**src/rtl/multicycle_ctrl.sv**
```systemverilog
// Multi-cycle control sequencer for the single-ALU core: fetch/decode/execute FSM
// for addi and bne, immediate generation, retired-instruction counter and fault trap.
module multicycle_ctrl #(
   parameter int DATA_WIDTH  = 32,
   parameter int MEM_TIMEOUT = 16,
   parameter int CNT_WIDTH   = 32
) (
   input  logic                  clk,
   input  logic                  rst_n,
   input  logic                  start,
   output logic                  imem_req,
   input  logic                  imem_ready,
   input  logic [DATA_WIDTH-1:0] imem_rdata,
   input  logic                  EQ,
   output logic [DATA_WIDTH-1:0] instr,
   output logic [DATA_WIDTH-1:0] imm,
   output logic                  ALUctrl,
   output logic                  RegWrite,
   output logic                  PCwrite,
   output logic                  PCsrc,
   output logic                  retire,
   output logic [CNT_WIDTH-1:0]  instret,
   output logic [1:0]            fault_code
);

   localparam int WAIT_W = (MEM_TIMEOUT > 2) ? $clog2(MEM_TIMEOUT) : 1;
   localparam logic [WAIT_W-1:0] WAIT_LAST = WAIT_W'(MEM_TIMEOUT - 1);

   localparam logic [6:0] OP_IMM    = 7'b0010011;
   localparam logic [6:0] OP_LOAD   = 7'b0000011;
   localparam logic [6:0] OP_JALR   = 7'b1100111;
   localparam logic [6:0] OP_BRANCH = 7'b1100011;

   typedef enum logic [2:0] {
      S_IDLE,
      S_FETCH,
      S_DECODE,
      S_EXEC_ADD,
      S_EXEC_BR,
      S_FAULT
   } state_t;

   state_t            state;
   state_t            state_next;
   logic [WAIT_W-1:0] wait_cnt;

   logic [6:0] opcode;
   logic [2:0] funct3;
   logic [4:0] rd;
   logic       is_addi;
   logic       is_bne;
   logic       fetch_timeout;

   assign opcode  = instr[6:0];
   assign funct3  = instr[14:12];
   assign rd      = instr[11:7];
   assign is_addi = (opcode == OP_IMM) && (funct3 == 3'b000);
   assign is_bne  = (opcode == OP_BRANCH) && (funct3 == 3'b001);

   // The last allowed wait cycle without ready is the one that trips the trap.
   assign fetch_timeout = (state == S_FETCH) && !imem_ready && (wait_cnt == WAIT_LAST);

   always_comb begin
      state_next = state;
      imem_req   = 1'b0;
      ALUctrl    = 1'b0;
      RegWrite   = 1'b0;
      PCwrite    = 1'b0;
      PCsrc      = 1'b0;
      retire     = 1'b0;
      case (state)
         S_IDLE: begin
            if (start) state_next = S_FETCH;
         end
         S_FETCH: begin
            imem_req = 1'b1;
            if (imem_ready)         state_next = S_DECODE;
            else if (fetch_timeout) state_next = S_FAULT;
         end
         S_DECODE: begin
            if (is_addi)     state_next = S_EXEC_ADD;
            else if (is_bne) state_next = S_EXEC_BR;
            else             state_next = S_FAULT;
         end
         S_EXEC_ADD: begin
            RegWrite   = (rd != 5'd0);
            PCwrite    = 1'b1;
            retire     = 1'b1;
            state_next = S_FETCH;
         end
         S_EXEC_BR: begin
            ALUctrl    = 1'b1;
            PCwrite    = 1'b1;
            PCsrc      = ~EQ;
            retire     = 1'b1;
            state_next = S_FETCH;
         end
         S_FAULT: begin
            state_next = S_FAULT;
         end
         default: begin
            state_next = S_IDLE;
         end
      endcase
   end

   always_comb begin
      imm = '0;
      case (opcode)
         OP_IMM, OP_LOAD, OP_JALR: begin
            imm = {{(DATA_WIDTH-12){instr[31]}}, instr[31:20]};
         end
         OP_BRANCH: begin
            imm = {{(DATA_WIDTH-13){instr[31]}}, instr[31], instr[7],
                   instr[30:25], instr[11:8], 1'b0};
         end
         default: begin
            imm = '0;
         end
      endcase
   end

   always_ff @(posedge clk or negedge rst_n) begin
      if (!rst_n) begin
         state      <= S_IDLE;
         instr      <= '0;
         wait_cnt   <= '0;
         instret    <= '0;
         fault_code <= 2'b00;
      end else begin
         state <= state_next;
         if ((state == S_FETCH) && imem_ready) instr <= imem_rdata;
         // Counter only runs while waiting in FETCH, so every FETCH entry starts at zero.
         if ((state == S_FETCH) && !imem_ready) wait_cnt <= wait_cnt + WAIT_W'(1);
         else                                   wait_cnt <= '0;
         if (retire) instret <= instret + CNT_WIDTH'(1);
         if (fetch_timeout)                                 fault_code <= 2'b10;
         else if ((state == S_DECODE) && !is_addi && !is_bne) fault_code <= 2'b01;
      end
   end

endmodule
```
**config.mk**
```make
export PLATFORM = ihp-sg13g2
export DESIGN_NAME = multicycle_ctrl
export DESIGN_NICKNAME = d
export VERILOG_FILES = /design/src/rtl/multicycle_ctrl.sv
export SDC_FILE = /design/constraint.sdc
export NUM_CORES = 1
export LEC_CHECK = 0
export BUFFER_PORTS_ARGS = -buffer_cell sg13g2_buf_1
export CORE_MARGIN = 24
export CORE_UTILIZATION = 30
export CTS_CLUSTER_DIAMETER = 120
export DETAILED_ROUTE_END_ITERATION = 10
export PLACE_DENSITY = 0.51
export SLEW_MARGIN = 20
export SYNTH_ARGS = -nofsm -noshare
export SYNTH_HDL_FRONTEND = slang
export SYNTH_SLANG_ARGS = --single-unit
```
**constraint.sdc**
```tcl
create_clock -name clk -period 3.4 [get_ports clk]
set_input_delay 0.34 -clock clk [delete_from_list [all_inputs] [get_ports clk]]
set_output_delay 0.34 -clock clk [all_outputs]
set_load 0.02 [all_outputs]
```
==> out/metrics.cfg, run 1 <==
[grt]
grt_max_degree=17
metal4_usage=0
grt_use_total=0.0526
grt.busiest_layer=Metal2
grt_pass1_wl_mm=20.6
grt_pass1_vias=2729
grt_remaining_overflow=0
use_metal2=0.127
grt_util_metal3=0.0873
grt_antenna_before_repair=0

[worst_setup_path]
critPathMostFrequentCell=buf_1
cp-end-kind=output port
crit_chain=nand3b_1 > nor3_1 > or2_1 > and2_1 > buf_1 > buf_1 > buf_1
cp.arrival_ns=1.64
crit_type=register to output port
r2r_cells=6
path_max_fanout=8
rr_startpoint=state[1]$_DFFE_PN0P_
cp_slowest_cell=or2_1
cpLargestDelayFamily=simple AND/OR/NAND/NOR gates
reg2reg_slack_ns=1.77
cp.buffers_inverters=3
start_kind=register
slowest_delay_ns=0.21
required_ns=3.06
reg2reg_to=instret[16]$_DFFE_PN0P_

[detailed_routing]
routed_wl_mm=14.0
dr_wl_metal4_um=99
wl_metal3_mm=6.53
drt-metal2-wl_mm=7.42
viasPerCell=5.59
route.vias.total=2503
wl_per_cell_um=31.3
firstDrtPassIters=4
detail-route-antenna-nets=0
drt_first_iter_violations=112
drc=0

[logic_synthesis]
syn_avg_cell_area_um2=20.7
synth-compound-area-share=0.0280
synth_nets=331
netlist_instances=294
synth_area_leaders=dfrbpq_1 (59%), mux2_1 (9.2%), xnor2_1 (5.5%)
yosysWarnings=1
synth.largest_area_cell=dfrbpq_1
synth_seq_cells=73
synth_area_um2=6090
synthMuxAreaShare=0.0924
ys_types=32
synth_xor_area_frac=0.0835
yosys.area_share.simple=0.157
synth_top_area_share=0.588
synth-main-ff-cell=dfrbpq_1
ys_seq_area_frac=0.588
synth_comb_area_leader=simple AND/OR/NAND/NOR gates

[sta]
relSlewSlack=0.843
tightest_slew_ns=0.395
fmax_ghz=0.505
skew_ns=0.00266
grt_setup_unrepaired=false
final.setup.tns_ns=0
hold_viol=0
drv_fanout=1
setup_viol=0
fin_crit_sh=0.583
slew_viol_final=0
fin_crit_ns=1.98

[clocking]
clock-root-buffer=buf_8
clockBufferDepth=2
clkSinkCount=73
clkTransAtPathRegs_ns=0.03
clk_latency_ns=0.29
cts.htree.levels=4
postCtsSetupRepairBufs=0
cts_resized=0
cts_tree=built
hold_buffers=0
cts_inserted_buffers=17

[status]
violations=fanout limit
status=complete, but fails checks

[pwr]
totalPowerFinal_mw=3.33
power.density_nw_per_um2=428
p_leak_nw=802
ir_worst_vdd_mv=5.97

[finish]
regArea_um2=3580
nets=480
final_common_cell=buf_1
diodes=0
design_area_um2=7780
final_cell_mix=buf_1 (160), dfrbpq_1 (73), mux2_1 (31)
fillCellCount=1226
syn_to_final_growth_pct=27.8
layoutNonFillerInstCount=448
multiInputGateArea_um2=2190
drive_above_1_share=0.0536

[placed_design]
gp_routability_congestion=0.591
dp_cells=424
dpl.hpwl_mm=11.5
portBuffers=140
place_area_um2=6990

[min_path]
min_to=instr[7]$_DFFE_PN0P_
min_from=imem_rdata[7]
hold_path_class=input port to register
hold_depth=3

[die]
start_util=0.306
die_area_um2=36300
nWellTaps=0
die_h_um=190
io_pins=141
num_rows=37
die_x_um=190
core_um2=19900

[run]
maxCapViolCount=0

Yosys cell counts (all sizes together) (4+ instances only):
cell type / n
nand4: 10
and2: 13
inv: 11
nor4: 6
xnor2: 23
nand3: 17
buf: 30
mux2: 31
nor2b: 7
a21o: 4
nor2: 16
nand2: 10
nand2b: 4
dfrbpq: 73
a22oi: 6
xor2: 12
layer usage:
layer	vias to the layer above	share of wire
Metal4	0	0.0070
Metal2	1145	0.53
Metal3	15	0.46
Metal5	-	0
Metal1	1343	-
stage by stage:
stage | setup WS (ns) | hold slack, ns | util
floorplan | 1.85 | 0.282 | -
global placement | 1.74 | 0.264 | 0.352
detailed placement | 1.68 | 0.267 | 0.352
CTS | 1.37 | 0.197 | 0.391
global route | 1.19 | 0.210 | 0.391
finish | 1.42 | 0.214 | 0.391
state kept, by name, indices dropped and copies added (netlist names):
| signal | cells |
|---|---|
| wait_cnt | 4 |
| state | 3 |
| instr | 32 |
| fault_code | 2 |
| instret | 32 |
worst max path at each step:
stage	startpoint	slack [ns]	to	cells past startpoint
2_1_floorplan	instr[1]$_DFFE_PN0P_	1.85	imm[13]	6
5_1_grt	instr[1]$_DFFE_PN0P_	1.19	imm[26]	7
3_5_place_dp	instr[0]$_DFFE_PN0P_	1.68	imm[26]	7
3_3_place_gp	instr[3]$_DFFE_PN0P_	1.74	imm[22]	7
6_report	instr[0]$_DFFE_PN0P_	1.42	imm[21]	7
4_1_cts	instr[1]$_DFFE_PN0P_	1.37	imm[26]	7
where the power goes:
group	switching (mW)	total, mW	internal, mW
Sequential	0.138	1.63	1.49
Combinational	0.390	0.691	0.300
Clock	0.298	1.01	0.709
Total	0.827	3.33	2.50
worst min-delay path: stages:
cell	delay (ns)
buf_1	0.05
nand2_1	0.03
o21ai_1	0.04
area by class of cell:
| type | instances | share of cell area |
|---|---|---|
| clock inverter | 7 | 0.00490 |
| sequential | 73 | 0.460 |
| timing repair buffer | 160 | 0.149 |
| clock buffer | 17 | 0.0963 |
| inverter | 11 | 0.00770 |
| multi-input combinational | 180 | 0.282 |
cell families after synthesis:
| logic type | after synthesis |
|---|---|
| muxes | 31 |
| buffers and inverters | 41 |
| xor gates and xnor gates | 35 |
| DFF | 73 |
| and+or+nand+nor | 98 |
| AOI/OAI and AO/OA | 16 |
No activity file was read; power rests on OpenSTA's default activity.
==> run 2: changes to the inputs <==
- clock period: 3.4 -> 1.9 ns (I/O delays scaled with it)
==> out/metrics.cfg, run 2 (synthesized netlist as in run 1, its figures left out) <==
[detailed_routing]
detail-route-antenna-nets=0  ; unchanged
viasPerCell=5.43  ; was 5.59
drc=0  ; unchanged
route.vias.total=2460  ; was 2503
firstDrtPassIters=4  ; unchanged
drt_first_iter_violations=82  ; was 112
wl_per_cell_um=31.5  ; was 31.3 um
routed_wl_mm=14.3  ; was 14.0 mm

[grt]
grt_max_degree=17  ; unchanged
use_metal2=0.134  ; was 0.127
grt_antenna_before_repair=0  ; unchanged
grt_util_metal3=0.0868  ; was 0.0873
grt_remaining_overflow=0  ; unchanged
metal4_usage=0  ; unchanged
grt.busiest_layer=Metal2  ; unchanged
grt_pass1_wl_mm=20.7  ; was 20.6 mm
grt_pass1_vias=2686  ; was 2729
grt_use_total=0.0539  ; was 0.0526

[min_path]
hold_path_class=input port to register  ; unchanged
min_from=imem_rdata[7]  ; unchanged

[finish]
final_common_cell=buf_1  ; unchanged
nets=485  ; was 480
drive_above_1_share=0.0574  ; was 0.0536
design_area_um2=7820  ; was 7780 um^2
reg_top3=instr: 32 flops, instret: 32 flops, wait_cnt: 4 flops  ; unchanged
diodes=0  ; unchanged
final_cell_mix=buf_1 (163), dfrbpq_1 (73), mux2_1 (31)  ; was buf_1 (160), dfrbpq_1 (73), mux2_1 (31)
syn_to_final_growth_pct=28.5  ; was 27.8%

[die]
num_rows=37  ; unchanged
die_x_um=190  ; unchanged
nWellTaps=0  ; unchanged
core_um2=19900  ; unchanged
start_util=0.306  ; unchanged
die_h_um=190  ; unchanged
die_area_um2=36300  ; unchanged
io_pins=141  ; unchanged

[worst_setup_path]
cp.buffers_inverters=2  ; was 3
setup.worst_path.start=instr[1]$_DFFE_PN0P_  ; was instr[0]$_DFFE_PN0P_
cp-end-kind=output port  ; unchanged
slowest_delay_ns=0.21  ; about the same
cpLargestDelayFamily=simple AND/OR/NAND/NOR gates  ; unchanged
rr_startpoint=state[1]$_DFFE_PN0P_  ; unchanged
required_ns=1.71  ; was 3.06 ns
cp.arrival_ns=1.52  ; was 1.64 ns
cp_slowest_cell=or2_1  ; unchanged
critPathMostFrequentCell=buf_1  ; unchanged
path_max_fanout=8  ; unchanged
crit_type=register to output port  ; unchanged
start_kind=register  ; unchanged
crit_chain=nand3b_1 > nor3_1 > or2_1 > and2_1 > buf_1 > buf_1  ; was nand3b_1 > nor3_1 > or2_1 > and2_1 > buf_1 > buf_1 > buf_1

[sta]
final.setup.tns_ns=0  ; unchanged
tightest_slew_ns=0.341  ; was 0.395 ns
hold_viol=0  ; unchanged
fin_crit_sh=0.901
fmax_ghz=0.584
setup_viol=0  ; unchanged
drv_fanout=1  ; unchanged
grt_setup_unrepaired=false  ; unchanged
fin_crit_ns=1.71
relSlewSlack=0.864  ; was 0.843
slew_viol_final=0  ; unchanged
skew_ns=0.0180  ; was 0.00266 ns

[clocking]
postCtsSetupRepairBufs=0  ; unchanged
clk_latency_ns=0.31  ; was 0.29 ns
clkSinkCount=73  ; unchanged
clock-root-buffer=buf_8  ; unchanged
cts_tree=built  ; unchanged
cts_inserted_buffers=17  ; unchanged
clkTransAtPathRegs_ns=0.03  ; about the same
cts.htree.levels=4  ; unchanged
cts_resized=0  ; unchanged
hold_buffers=0  ; unchanged
clockBufferDepth=2  ; unchanged

[placed_design]
gp_routability_congestion=0.595  ; was 0.591
portBuffers=140  ; unchanged
place_area_um2=7030  ; was 6990 um^2
dpl.hpwl_mm=11.8  ; was 11.5 mm

[pwr]
power.density_nw_per_um2=762  ; was 428 nW/um^2
p_leak_nw=798  ; was 802 nW
ir_worst_vdd_mv=5.62  ; was 5.97 mV

[status]
violations=fanout limit  ; unchanged
status=complete, but fails checks  ; unchanged

[run]
maxCapViolCount=0  ; unchanged

-- run 2: path summary, 6_finish.rpt --
path | slack, ns | to | cells after the start
hold reg to reg | 0.27 | instret[31]$_DFFE_PN0P_ | 1
setup / recovery | 0.19 | imm[24] | 6
hold / removal | 0.05 | instr[7]$_DFFE_PN0P_ | 3
max in group asynchronous | 1.22 | instret[27]$_DFFE_PN0P_ | 3
min in group asynchronous | 0.20 | instret[3]$_DFFE_PN0P_ | 1
setup reg to reg | 0.42 | instret[16]$_DFFE_PN0P_ | 6
-- run 2: routing by layer --
metal,routed length (um),up-vias
Metal5,0,-
Metal2,7720,1089
Metal3,6500,12
Metal4,48,0
Metal1,-,1359
-- run 2: power by group --
| part | internal [mW] | switching, mW | total [mW] |
|---|---|---|---|
| Combinational | 0.547 | 0.703 | 1.25 |
| Sequential | 2.67 | 0.250 | 2.92 |
| Clock | 1.27 | 0.512 | 1.78 |
-- run 2: through the flow --
stage	setup slack, ns	util	hold slack, ns	cells	total power, mW
2_1_floorplan	0.502	-	0.282	294	3.73
3_3_place_gp	0.439	0.354	0.264	429	4.22
3_5_place_dp	0.410	0.354	0.272	429	4.23
4_1_cts	0.143	0.393	0.0373	453	6.04
5_1_grt	0.0462	0.393	0.0339	453	6.24
6_report	0.188	0.393	0.0504	453	5.95
-- run 2: cell type report --
| class | instances | area [um^2] |
|---|---|---|
| flip-flops and latches | 73 | 3580 |
| fillers | 1243 | 12100 |
| inverters | 11 | 59.9 |
| clock inverters | 7 | 38.1 |
| clock buffers | 17 | 749 |
| repair buffers | 165 | 1200 |
| multi-input cells | 180 | 2190 |
-- run 2: tightest hold or removal path, delay by kind of cell --
kind | cells | cell delay [ns]
AOI/OAI and AO/OA | 1 | 0.04
buffers and inverters | 1 | 0.06
and+or+nand+nor | 1 | 0.03
==> run 3: changes to the inputs <==
- ABC_AREA: unset -> 1
- CORE_MARGIN: 24 -> unset
==> out/metrics.cfg, run 3 <==
[logic_synthesis]
ys_types=24  ; was 32
yosys-top-cells-count=dfrbpq_1 (73), inv_1 (36), nand2_1 (33), nor2_1 (29)  ; was dfrbpq_1 (73), mux2_1 (31), buf_1 (23), xnor2_1 (23), nand3_1 (17)
synth_area_um2=5930  ; was 6090 um^2
synth-main-ff-cell=dfrbpq_1  ; unchanged
synth_nets=360  ; was 331
synth_top_area_share=0.603  ; was 0.588
syn_avg_cell_area_um2=18.4  ; was 20.7 um^2
synth_seq_cells=73  ; unchanged
synth.largest_area_cell=dfrbpq_1  ; unchanged
netlist_instances=323  ; was 294
synth.most_common_cell=dfrbpq_1  ; unchanged
yosysWarnings=1  ; unchanged
synth_area_leaders=dfrbpq_1 (60%), mux2_1 (7.3%), nand2_1 (4.0%)  ; was dfrbpq_1 (59%), mux2_1 (9.2%), xnor2_1 (5.5%)
ys_seq_area_frac=0.603  ; was 0.588

[worst_setup_path]
start_kind=register  ; unchanged
cp-end-kind=output port  ; unchanged
cpLargestDelayFamily=simple AND/OR/NAND/NOR gates  ; unchanged
slowest_delay_ns=0.19  ; was 0.21 ns
critPathMostFrequentCell=buf_1  ; unchanged
cp.buffers_inverters=3  ; was 2
required_ns=1.71  ; about the same
r2r_cells=11  ; was 6
cp_slowest_cell=dfrbpq_1  ; was or2_1
path_max_fanout=8  ; unchanged
crit_chain=inv_1 > nor4_2 > nand4_1 > nand2_2 > nor2_2 > nor2b_2 > buf_1 > buf_1  ; was nand3b_1 > nor3_1 > or2_1 > and2_1 > buf_1 > buf_1
cp.arrival_ns=1.47  ; was 1.52 ns
crit_cells=8  ; was 6
crit_type=register to output port  ; unchanged

[grt]
grt_antenna_before_repair=0  ; unchanged
grt_max_degree=17  ; unchanged
grt_pass1_wl_mm=20.3  ; was 20.7 mm
grt_pass1_vias=2799  ; was 2686
grt_remaining_overflow=0  ; unchanged
grt_use_total=0.0607  ; was 0.0539

[sta]
skew_ns=0.00422  ; was 0.0180 ns
fmax_ghz=0.603  ; was 0.584 GHz
fin_crit_ns=1.66  ; was 1.71 ns
final.setup.tns_ns=0  ; unchanged
slew_viol_final=0  ; unchanged
fin_crit_sh=0.872  ; was 0.901
hold_viol=0  ; unchanged
relSlewSlack=0.853  ; was 0.864
tightest_slew_ns=0.369  ; was 0.341 ns
setup_viol=0  ; unchanged
grt_setup_unrepaired=false  ; unchanged
drv_fanout=1  ; unchanged

[clocking]
clkTransAtPathRegs_ns=0.03  ; about the same
clk_latency_ns=0.29  ; was 0.31 ns
hold_buffers=0  ; unchanged
cts_inserted_buffers=17  ; unchanged
clkSinkCount=73  ; unchanged
clockBufferDepth=2  ; unchanged
cts_tree=built  ; unchanged
cts.htree.levels=4  ; unchanged
clock-root-buffer=buf_8  ; unchanged

[pwr]
combPwrFrac=0.207  ; was 0.210
p_clk_frac=0.306  ; was 0.299
totalPowerFinal_mw=5.87  ; was 5.95 mW
ir_worst_vdd_mv=6.11  ; was 5.62 mV
p_sw_mw=1.45  ; was 1.47 mW
p_leak_nw=746  ; was 798 nW
p_seq_frac=0.487  ; was 0.491
power.density_nw_per_um2=753  ; was 762 nW/um^2
swShare=0.247  ; was 0.246
cellInternalPower_mw=4.42  ; was 4.49 mW

[finish]
syn_to_final_growth_pct=31.4  ; was 28.5%
final_cell_mix=buf_1 (165), dfrbpq_1 (73), inv_1 (43)  ; was buf_1 (163), dfrbpq_1 (73), mux2_1 (31)
final_common_cell=buf_1  ; unchanged
regArea_um2=3580  ; unchanged
drive_above_1_share=0.0631  ; was 0.0574
reg_top3=instr: 32 flops, instret: 32 flops, wait_cnt: 4 flops  ; unchanged
nets=523  ; was 485
diodes=0  ; unchanged
multiInputGateArea_um2=2000  ; was 2190 um^2
fillCellCount=1201  ; was 1243

[die]
num_rows=36  ; was 37
core_um2=19100  ; was 19900 um^2
nWellTaps=0  ; unchanged
die_x_um=176  ; was 190 um
die_area_um2=30900  ; was 36300 um^2
io_pins=141  ; unchanged
start_util=0.311  ; was 0.306
die_h_um=176  ; was 190 um

[detailed_routing]
drc=0  ; unchanged
routed_wl_mm=13.3  ; was 14.3 mm
dr_wl_metal4_um=100  ; was 48 um
drt-metal2-wl_mm=7.78  ; was 7.72 mm
viasPerCell=5.31  ; was 5.43
detail-route-antenna-nets=0  ; unchanged
drt_first_iter_violations=95  ; was 82
wl_per_cell_um=27.2  ; was 31.5 um
firstDrtPassIters=4  ; unchanged
route.vias.total=2609  ; was 2460
wl_metal3_mm=5.46  ; was 6.50 mm

[placed_design]
gp_routability_congestion=0.537  ; was 0.595
portBuffers=140  ; unchanged
dpl.hpwl_mm=11.1  ; was 11.8 mm

[min_path]
hold_depth=3  ; unchanged
hold_path_class=input port to register  ; unchanged

[run]
maxCapViolCount=0  ; unchanged

[status]
status=complete, but fails checks  ; unchanged
violations=fanout limit  ; unchanged

-- run 3: final cells by class --
class | count | area share
sequential | 73 | 0.458
multi-input combinational | 189 | 0.257
clock buffer | 17 | 0.0961
timing repair buffer | 168 | 0.158
clock inverter | 7 | 0.00488
inverter | 37 | 0.0261
-- run 3: repair_timing --
item | CTS | global route
resized for setup | 2 | 2
gates cloned | 0 | 0
setup endpoints to repair | 14 | 19
setup buffers | 0 | 4
-- run 3: layer usage --
metal,track usage,vias to the layer above,part of all wire
Metal1,-,1419,-
Metal2,0.161,1172,0.58
Metal3,0.0896,18,0.41
Metal4,0,0,0.0075
Metal5,0,-,0
-- run 3: worst paths after layout --
check | from | end | slack [ns]
setup reg to reg | state[1]$_DFFE_PN0P_ | instret[26]$_DFFE_PN0P_ | 0.32
setup / recovery | instr[5]$_DFFE_PN0P_ | imm[25] | 0.24
hold / removal | imem_rdata[9] | instr[9]$_DFFE_PN0P_ | 0.07
hold reg to reg | wait_cnt[0]$_DFF_PN0_ | wait_cnt[0]$_DFF_PN0_ | 0.27
max in group asynchronous | rst_n | instret[24]$_DFFE_PN0P_ | 1.21
min in group asynchronous | rst_n | instr[19]$_DFFE_PN0P_ | 0.21
-- run 3: logic make-up (layout without fill, tap and decap cells) --
kind of cell / count (synthesis) / count (layout) / synth area share
multiplexers: 24 / 24 / 0.0734
AO/OA/AOI/OAI: 31 / 31 / 0.0480
flip-flops: 73 / 73 / 0.603
XOR/XNOR: 18 / 18 / 0.0440
buffers and inverters: 61 / 229 / 0.0636
AND/OR/NAND/NOR: 116 / 116 / 0.168
-- run 3: per-stage QoR --
stage / area, um^2 / cells / utilization / setup WS [ns] / hold WS (ns)
after CTS: 7750 / 487 / 0.406 / 0.0527 / 0.0678
final: 7800 / 491 / 0.409 / 0.242 / 0.0746
after floorplan: 5930 / 323 / - / 0.238 / 0.246
after detailed placement: 6950 / 463 / 0.365 / 0.164 / 0.263
after global routing: 7800 / 491 / 0.409 / 0.00207 / 0.0443
after global placement: 6950 / 463 / 0.365 / 0.236 / 0.259
-- run 3: worst reg2reg max path, stage by stage (launching register included) --
cell,delay [ns]
dfrbpq_1,0.21
nor2_2,0.09
nand2_1,0.12
nand2_2,0.10
nand4_1,0.19
nor3_2,0.12
nand4_1,0.11
buf_4,0.11
nor3_2,0.17
and2_1,0.15
nor2_1,0.04
nor2b_1,0.05
-- run 3: power groups by stage --
stage               registers (mW)  clock network (mW)  logic [mW]
finish                        2.86                1.80        1.21
global route                  2.91                1.88        1.33
global placement              2.87                   0        1.22
floorplan                     3.06                   0       0.560
CTS                           2.87                1.82        1.23
detailed placement            2.88                   0        1.23
